**config.mk**
```make
export PLATFORM = ihp-sg13g2
export DESIGN_NAME = ram_loader_flat
export DESIGN_NICKNAME = d
export VERILOG_FILES = /design/src/rtl/ram_loader_if.sv /design/src/rtl/ram_loader.sv /design/src/flat_wrapper.sv
export SDC_FILE = /design/constraint.sdc
export NUM_CORES = 1
export LEC_CHECK = 0
export ABC_AREA = 0
export BUFFER_PORTS_ARGS = -buffer_cell sg13g2_buf_2
export CELL_PAD_IN_SITES_DETAIL_PLACEMENT = 0
export CELL_PAD_IN_SITES_GLOBAL_PLACEMENT = 2
export CORE_ASPECT_RATIO = 1.2
export CORE_UTILIZATION = 44
export CTS_CLUSTER_DIAMETER = 100
export DETAILED_ROUTE_END_ITERATION = 6
export PLACE_DENSITY = 0.86
export SLEW_MARGIN = 20
export SYNTH_ARGS = -nofsm -noshare
export SYNTH_HDL_FRONTEND = slang
export SYNTH_SLANG_ARGS = --single-unit
```
**constraint.sdc**
```tcl
create_clock -name clk -period 3.25 [get_ports clk]
set_clock_uncertainty 0.05 [all_clocks]
set_input_delay 0.1625 -clock clk [delete_from_list [all_inputs] [get_ports clk]]
set_output_delay 0.1625 -clock clk [all_outputs]
set_load 0.02 [all_outputs]
```
**src/rtl/ram_loader_if.sv**
```systemverilog
// ram_loader_if: UART byte input and RAM write port of the program loader.
interface ram_loader_if #(
    parameter int MEM_WIDTH = 16,
    parameter int MEM_DEPTH = 256
);
    localparam int ADDR_WIDTH = $clog2(MEM_DEPTH);
    logic [7:0]            rx_data;
    logic                  rx_valid;
    logic                  w_en;
    logic [ADDR_WIDTH-1:0] w_addr;
    logic [MEM_WIDTH-1:0]  w_data;
    logic                  busy;
    logic                  cpu_hold;
    logic                  done;
    logic                  err;
    modport master (
        output rx_data, rx_valid,
        input  w_en, w_addr, w_data, busy, cpu_hold, done, err
    );
    modport slave (
        input  rx_data, rx_valid,
        output w_en, w_addr, w_data, busy, cpu_hold, done, err
    );
endinterface

```
**src/rtl/ram_loader.sv**
```systemverilog
// ram_loader: parses SYNC/ADDR/COUNT/DATA/CSUM byte frames into big-endian RAM word writes.
module ram_loader #(
    parameter int         MEM_WIDTH      = 16,
    parameter int         MEM_DEPTH      = 256,
    parameter logic [7:0] SYNC_BYTE      = 8'hA5,
    parameter int         TIMEOUT_CYCLES = 1_000_000
) (
    input logic         clk,
    input logic         rst,
    ram_loader_if.slave bus
);
    localparam int BPW        = MEM_WIDTH / 8;
    localparam int ADDR_WIDTH = $clog2(MEM_DEPTH);
    localparam int TW         = $clog2(TIMEOUT_CYCLES);
    localparam int BW         = $clog2(BPW + 1);
    localparam logic [2:0] S_IDLE  = 3'd0;
    localparam logic [2:0] S_ADDR  = 3'd1;
    localparam logic [2:0] S_COUNT = 3'd2;
    localparam logic [2:0] S_DATA  = 3'd3;
    localparam logic [2:0] S_CSUM  = 3'd4;

    logic [2:0]            state;
    logic [ADDR_WIDTH-1:0] ptr;
    logic [8:0]            words;
    logic [BW-1:0]         idx;
    logic [7:0]            sum;
    logic [MEM_WIDTH-1:0]  word_q;
    logic [TW-1:0]         tmo;
    logic [MEM_WIDTH-1:0]  new_word;
    logic                  timeout;

    // Truncating the concatenation keeps the newest BPW bytes, MSB byte first.
    assign new_word     = MEM_WIDTH'({word_q, bus.rx_data});
    assign timeout      = state != S_IDLE && !bus.rx_valid && tmo == TW'(TIMEOUT_CYCLES - 1);
    assign bus.busy     = state != S_IDLE;
    assign bus.cpu_hold = bus.busy;

    always_ff @(posedge clk or posedge rst) begin
        if (rst) begin
            state      <= S_IDLE;
            ptr        <= '0;
            words      <= '0;
            idx        <= '0;
            sum        <= '0;
            word_q     <= '0;
            tmo        <= '0;
            bus.w_en   <= 1'b0;
            bus.w_addr <= '0;
            bus.w_data <= '0;
            bus.done   <= 1'b0;
            bus.err    <= 1'b0;
        end else begin
            bus.w_en <= 1'b0;
            bus.done <= 1'b0;
            tmo      <= (state == S_IDLE || bus.rx_valid) ? '0 : tmo + 1'b1;
            if (bus.rx_valid) begin
                case (state)
                    S_IDLE: if (bus.rx_data == SYNC_BYTE) begin
                        state   <= S_ADDR;
                        bus.err <= 1'b0;
                    end
                    S_ADDR: begin
                        ptr   <= bus.rx_data[ADDR_WIDTH-1:0];
                        state <= S_COUNT;
                    end
                    S_COUNT: begin
                        // A count byte of zero means 256 words.
                        words <= {bus.rx_data == 8'd0, bus.rx_data};
                        sum   <= '0;
                        idx   <= '0;
                        state <= S_DATA;
                    end
                    S_DATA: begin
                        sum    <= sum + bus.rx_data;
                        word_q <= new_word;
                        if (idx == BW'(BPW - 1)) begin
                            bus.w_en   <= 1'b1;
                            bus.w_addr <= ptr;
                            bus.w_data <= new_word;
                            ptr        <= ptr + 1'b1;
                            words      <= words - 1'b1;
                            idx        <= '0;
                            if (words == 9'd1) state <= S_CSUM;
                        end else begin
                            idx <= idx + 1'b1;
                        end
                    end
                    S_CSUM: begin
                        bus.err  <= bus.rx_data != sum;
                        bus.done <= 1'b1;
                        state    <= S_IDLE;
                    end
                    default: state <= S_IDLE;
                endcase
            end else if (timeout) begin
                // A partially assembled word is simply dropped.
                bus.err  <= 1'b1;
                bus.done <= 1'b1;
                state    <= S_IDLE;
            end
        end
    end
endmodule

```
**src/flat_wrapper.sv**
```systemverilog
// flat-port wrapper written by rule: the top's interface ports become plain ports
module ram_loader_flat 
#(
    parameter int         MEM_WIDTH      = 16,
    parameter int         MEM_DEPTH      = 256,
    parameter logic [7:0] SYNC_BYTE      = 8'hA5,
    parameter int         TIMEOUT_CYCLES = 1_000_000
)
  (clk, rst, bus_rx_data, bus_rx_valid, bus_w_en, bus_w_addr, bus_w_data, bus_busy, bus_cpu_hold, bus_done, bus_err);
  ram_loader_if #(.MEM_WIDTH(MEM_WIDTH), .MEM_DEPTH(MEM_DEPTH)) bus_i ();
  input logic clk;
  input logic rst;
  input wire logic [$bits(bus_i.rx_data)-1:0] bus_rx_data;
  input wire logic [$bits(bus_i.rx_valid)-1:0] bus_rx_valid;
  output wire logic [$bits(bus_i.w_en)-1:0] bus_w_en;
  output wire logic [$bits(bus_i.w_addr)-1:0] bus_w_addr;
  output wire logic [$bits(bus_i.w_data)-1:0] bus_w_data;
  output wire logic [$bits(bus_i.busy)-1:0] bus_busy;
  output wire logic [$bits(bus_i.cpu_hold)-1:0] bus_cpu_hold;
  output wire logic [$bits(bus_i.done)-1:0] bus_done;
  output wire logic [$bits(bus_i.err)-1:0] bus_err;
  assign bus_i.rx_data = bus_rx_data;
  assign bus_i.rx_valid = bus_rx_valid;
  assign bus_w_en = bus_i.w_en;
  assign bus_w_addr = bus_i.w_addr;
  assign bus_w_data = bus_i.w_data;
  assign bus_busy = bus_i.busy;
  assign bus_cpu_hold = bus_i.cpu_hold;
  assign bus_done = bus_i.done;
  assign bus_err = bus_i.err;
  ram_loader #(.MEM_WIDTH(MEM_WIDTH), .MEM_DEPTH(MEM_DEPTH), .SYNC_BYTE(SYNC_BYTE), .TIMEOUT_CYCLES(TIMEOUT_CYCLES)) u_core (.clk(clk), .rst(rst), .bus(bus_i));
endmodule
```
==> out/metrics.cfg, run 1 <==
[detailed_routing]
first_pass_iters=4
drt_iter0_markers=226
ant_nets=0
vias_per_cell=6.41
wl_per_cell_um=26.5
routed_wl_um=14200
vias=3447
drc=0

[clock_tree]
cts-htree-levels=4
clk_transition_reported_paths_ns=0.03
postCtsHoldBufs=0
cts_resized=0
cts_setup_buffers=0
clock_latency_ns=0.30
cts_buffers=17
numClockSinks=85
root_buffer=buf_8
cts_tree=done
clockBufferDepth=2

[sta]
fin_ws_ns=1.41
hold_viol=0
finalCritPeriodShare=0.566
rsz0062_at_grt=false
setup-tns-final_ns=0
finalSetupViolCount=0
slew_viol_final=0
relSlewSlack=0.815
drv_fanout=1
finalCriticalPeriod_ns=1.84
worst_pin_slew_ns=0.463
fmax_mhz=543

[power_and_ir_drop]
power.density_nw_per_um2=421
p_leak_nw=616
switching_power_uw=959
combPwrFrac=0.208
power.internal_mw=2.94
power_frac_clock=0.276
power.share.sequential=0.516
netSwitchingFraction=0.246
vdd_drop_max_mv=7.60

[global_routing]
grt_usage=0.0690
grt_max_degree=17
grt_antenna_before_repair=0
grt_overflow=0
grt_pass1_vias=3581
grt_pass1_wl_um=23200

[synthesis]
yosysSeqAreaShare=0.510
yosys.cell_types.count=32
ys_ff_latch=85
ys.warnings.count=1
postSynthAreaPerCell_um2=17.4
syn_inst=470
synth_area_um2=8170
ys_dominant_reg_cell=dfrbpq_1
syn_nets=481

[critical_path]
required_ns=3.38
cp_top_family=simple AND/OR/NAND/NOR gates
slowest_delay_ns=0.27
crit_path_cell_trace=nor2b_2, and2_1, nand2_1, nor2_1, buf_1, buf_1, mux2_1
rrSetupSlack_ns=1.41
cp_slowest_cell=nor2_1
timing.rr.end=u_core.bus.w_addr[2]$_DFFE_PP0P_
reg2reg_from=u_core.state[2]$_DFFE_PP0P_
crit_arrival_ns=1.97
cp_common_cell=buf_1
startpoint=u_core.state[2]$_DFFE_PP0P_
crit_type=reg -> reg
cp_num_cells=7
cp_max_fo=8
critical_path_buf_inv_count=2
worstRegToRegCells=7
end_kind=flip-flop
cp-start-kind=flip-flop
cp-endpoint=u_core.bus.w_addr[2]$_DFFE_PP0P_

[floorplan]
core_area_um2=18300
die_area_um2=29400
die_h_um=184
taps=0
rows=39
io_pins=40
start_util=0.447
fp.dieW_um=159

[placed_design]
post-dp-hpwl_um=11000
place_ws_ns=1.31
globalplace.congestion=0.504
port_buffers=39

[final_layout]
drive_gt1_frac=0.113
area_delta_synth_final_pct=13.4
final_nets=540
final_common_cell=dfrbpq_1
most-common-layout-cells=dfrbpq_1, o21ai_1, buf_1, buf_2, nor2_1
antenna_cells=0

[job]
max_cap_viol_count=0

[hold_path]
holdPathStages=2
hp-class=in -> reg

[outcome]
violations=fanout limit
status=complete, but fails checks

-- per-layer routing --
layer | routed length (um) | track usage | part of all wire | vias to the layer above
Metal4 | 674 | 0.00220 | 0.047 | 0
Metal2 | 7470 | 0.180 | 0.52 | 1560
Metal5 | 0 | 0 | 0 | -
Metal3 | 6100 | 0.104 | 0.43 | 71
Metal1 | - | - | - | 1816
-- cell families after synthesis --
family / share of synthesized area
flops: 0.510
simple gates: 0.187
buf+inv: 0.0573
compound gates: 0.118
xor+xnor: 0.0498
mux: 0.0778
-- power groups by stage --
stage | logic (mW) | clock network [mW] | registers (mW)
after floorplan | 0.581 | 0 | 2.02
after detailed placement | 0.814 | 0 | 2.03
after global placement | 0.811 | 0 | 2.03
after CTS | 0.818 | 1.10 | 2.02
final | 0.810 | 1.08 | 2.01
after global routing | 0.905 | 1.14 | 2.05
-- cell usage after synthesis, types with 3 or more instances --
master | instances | area [um2]
a221oi_1 | 3 | 43.5
nand3b_1 | 4 | 50.8
nor3_1 | 11 | 99.8
a21oi_1 | 23 | 209
and4_1 | 3 | 43.5
mux2_1 | 35 | 635
and3_1 | 7 | 88.9
and2_1 | 16 | 145
or4_1 | 6 | 87.1
or2_1 | 3 | 27.2
nand3_1 | 17 | 154
buf_1 | 24 | 174
buf_4 | 3 | 43.5
nor4_1 | 4 | 43.5
a21o_1 | 10 | 127
buf_2 | 11 | 99.8
o21ai_1 | 44 | 399
a22oi_1 | 17 | 184
xor2_1 | 17 | 247
nand2b_1 | 10 | 90.7
nor2_1 | 38 | 276
inv_1 | 19 | 103
nand4_1 | 8 | 87.1
nor2b_1 | 3 | 27.2
nand2_1 | 30 | 218
dfrbpq_1 | 85 | 4160
xnor2_1 | 11 | 160
-- metrics by stage --
step	utilization	power, mW	area, um2	hold WS, ns	instances
floorplan	-	2.60	8170	0.213	470
global placement	0.463	2.84	8450	0.224	510
detailed placement	0.463	2.85	8450	0.230	510
CTS	0.507	3.93	9260	0.0419	538
global route	0.507	4.09	9260	0.0480	538
finish	0.507	3.90	9260	0.0633	538
-- flip-flops by register name, summed over array words and instances (netlist names) --
signal / count
u_core.ptr: 8
u_core.state: 3
u_core.sum: 8
u_core.bus.done: 1
u_core.words: 9
u_core.bus.w_en: 1
u_core.bus.err: 1
u_core.idx: 2
u_core.tmo: 20
u_core.bus.w_addr: 8
u_core.word_q: 8
u_core.bus.w_data: 16
-- area by class of cell --
type                            count  area (um2)
Multi-Input combinational cell    326        3530
Clock inverter                     11        59.9
Inverter                           19         103
Clock buffer                       17         749
Sequential cell                    85        4160
Fill cell                        1038        8990
Timing Repair Buffer               80         651
-- worst min path at each step --
stage	to	startpoint	slack (ns)
finish	u_core.bus.w_data[5]$_DFFE_PP0P_	bus_rx_data[5]	0.06
global route	u_core.word_q[5]$_DFFE_PP0P_	bus_rx_data[5]	0.05
CTS	u_core.bus.w_data[5]$_DFFE_PP0P_	bus_rx_data[5]	0.04
detailed placement	u_core.bus.err$_DFFE_PP0P_	u_core.bus.err$_DFFE_PP0P_	0.23
global placement	u_core.idx[1]$_DFFE_PP0P_	u_core.idx[1]$_DFFE_PP0P_	0.22
floorplan	u_core.idx[1]$_DFFE_PP0P_	u_core.idx[1]$_DFFE_PP0P_	0.21
No activity file was read; power rests on OpenSTA's default activity.
==> run 2: changes to the inputs <==
--- a/config.mk
+++ b/config.mk
@@ -10,10 +10,10 @@
 export CELL_PAD_IN_SITES_DETAIL_PLACEMENT = 0
 export CELL_PAD_IN_SITES_GLOBAL_PLACEMENT = 2
 export CORE_ASPECT_RATIO = 1.2
-export CORE_UTILIZATION = 44
+export CORE_UTILIZATION = 41
 export CTS_CLUSTER_DIAMETER = 100
 export DETAILED_ROUTE_END_ITERATION = 6
-export PLACE_DENSITY = 0.86
+export PLACE_DENSITY = 0.81
 export SLEW_MARGIN = 20
 export SYNTH_ARGS = -nofsm -noshare
 export SYNTH_HDL_FRONTEND = slang
==> constraint.sdc (replaced) <==
create_clock -name clk -period 1.8 [get_ports clk]
set_clock_uncertainty 0.05 [all_clocks]
set_input_delay 0.09 -clock clk [delete_from_list [all_inputs] [get_ports clk]]
set_output_delay 0.09 -clock clk [all_outputs]
set_load 0.02 [all_outputs]
==> run 2 against run 1 <==
- the run still ends with fanout limit unresolved
- non-clock buffer count up 12
- routed wire length up 1.6%
- utilization down 2.3 points
- die area up 5.8%
- via count about the same
- first-iteration DRC count down 25%
- sequential cell count unchanged
- final cell count up 2.2%
- register-to-register slack worse by 1.1 ns
- setup slack worse by 1.2 ns
- clock-buffer cell count unchanged
- critical endpoint is now u_core.bus.w_addr[1]$_DFFE_PP0P_
==> out/metrics.cfg, run 2 (synthesized netlist as in run 1, its figures left out) <==
[sta]
finalCriticalPeriod_ns=1.57
relSlewSlack=0.842
slew_viol_final=0
fin_hold_ws_ns=0.0208
drv_fanout=1
rsz0062_at_grt=false
hold_viol=0
finalSetupViolCount=0
setup-tns-final_ns=0
fin_ws_ns=0.231
fmax_mhz=637
worst_pin_slew_ns=0.396
finalCritPeriodShare=0.872

[power_and_ir_drop]
p_leak_nw=673
power.density_nw_per_um2=752
vdd_drop_max_mv=7.49

[floorplan]
die_h_um=190
io_pins=40
start_util=0.421
die_area_um2=31100
taps=0
fp.dieW_um=164
core_area_um2=19400
rows=40

[final_layout]
final_common_cell=dfrbpq_1
drive_gt1_frac=0.116
top_regs=u_core.tmo: 20 flops, u_core.bus.w_data: 16 flops, u_core.words: 9 flops
final_nets=552
antenna_cells=0
largest_reg_flops=20
regMostFlops=u_core.tmo
area_delta_synth_final_pct=15.0
most-common-layout-cells=dfrbpq_1, buf_1, o21ai_1, buf_2, nor2_1

[clock_tree]
cts_setup_buffers=0
cts_tree=done
clk_transition_reported_paths_ns=0.03
cts_buffers=17
cts-htree-levels=4
clockBufferDepth=2
root_buffer=buf_8
clock_latency_ns=0.30
numClockSinks=85

[critical_path]
cp_common_cell=buf_2
cp_max_fo=8
required_ns=1.93
slowest_delay_ns=0.35
crit_type=in -> reg
cp_slowest_cell=dlygate4sd3_1
crit_arrival_ns=1.70
rrSetupSlack_ns=0.29
reg2reg_from=u_core.tmo[0]$_DFF_PP0_
crit_path_cell_trace=dlygate4sd3_1, buf_2, nor2b_2, and2_1, nand2_1, nor2_1, buf_2, mux2_1
cp-start-kind=input port
end_kind=flip-flop
worstRegToRegCells=6
startpoint=bus_rx_valid
timing.rr.end=u_core.state[0]$_DFFE_PP0P_

[hold_path]
holdPathStages=2
hp-class=in -> reg
hold_start=bus_rx_data[3]
holdPathEnd=u_core.word_q[3]$_DFFE_PP0P_

[detailed_routing]
routed_wl_um=14500
vias=3450
first_pass_iters=4
ant_nets=0
vias_per_cell=6.27
wl_per_cell_um=26.3
drt_iter0_markers=170
drc=0

[global_routing]
grt_antenna_before_repair=0
grt_max_degree=17
grt_pass1_vias=3650
grt_pass1_wl_um=23500
grt_usage=0.0666
grt_overflow=0

[job]
max_cap_viol_count=0

[placed_design]
place_ws_ns=0.289
globalplace.congestion=0.471
post-dp-hpwl_um=11100
port_buffers=39

[outcome]
violations=fanout limit
status=complete, but fails checks

run 2: cell count changes in the layout (fill, tap and decap cells not counted):
cell,delta
inv_2,+1
inv_1,-1
dlygate4sd3_1,+4
buf_2,+2
buf_1,+6
run 2: where the power goes:
part / internal, mW / switching, mW
combinational: 0.636 / 0.837
sequential: 3.34 / 0.300
clock: 1.35 / 0.603
run 2: critical path: cells and delay by family:
| kind | cells | cell delay (ns) |
|---|---|---|
| buf+inv | 3 | 0.71 |
| mux | 1 | 0.18 |
| simple gates | 4 | 0.71 |
run 2: timing repair:
item | in CTS | in global routing
endpoints found under the setup margin | 0 | 0
hold endpoints to repair | 7 | 0
gates resized for setup | 0 | 0
hold buffers | 4 | 0
run 2: area by class of cell:
type                            instances  area (um2)
Sequential cell                        85        4160
Timing Repair Buffer                   92         778
Clock buffer                           17         749
Inverter                               19         105
Clock inverter                         11        59.9
Multi-Input combinational cell        326        3530
Fill cell                            1138        9990
run 2: worst max-delay path by stage:
stage | endpoint | depth (start not counted) | slack, ns
2_1_floorplan | u_core.state[0]$_DFFE_PP0P_ | 8 | 0.46
4_1_cts | u_core.bus.w_addr[1]$_DFFE_PP0P_ | 8 | 0.22
3_5_place_dp | u_core.bus.w_addr[5]$_DFFE_PP0P_ | 6 | 0.29
5_1_grt | u_core.bus.w_addr[5]$_DFFE_PP0P_ | 8 | 0.11
6_report | u_core.bus.w_addr[1]$_DFFE_PP0P_ | 8 | 0.23
3_3_place_gp | u_core.bus.w_addr[5]$_DFFE_PP0P_ | 6 | 0.32
run 2: through the flow:
stage	area (um2)	power, mW	util	std cells
global route	9390	7.41	0.485	550
finish	9390	7.06	0.485	550
CTS	9390	7.11	0.485	550
detailed placement	8520	5.14	0.440	518
floorplan	8170	4.69	-	470
global placement	8520	5.13	0.440	518
run 2: layer usage:
metal	GRT usage	part of all wire	routed length (um)	up-vias
Metal3	0.108	0.44	6340	32
Metal2	0.163	0.55	8010	1569
Metal1	-	-	-	1849
Metal5	0	0	0	-
Metal4	0	0.0085	123	0
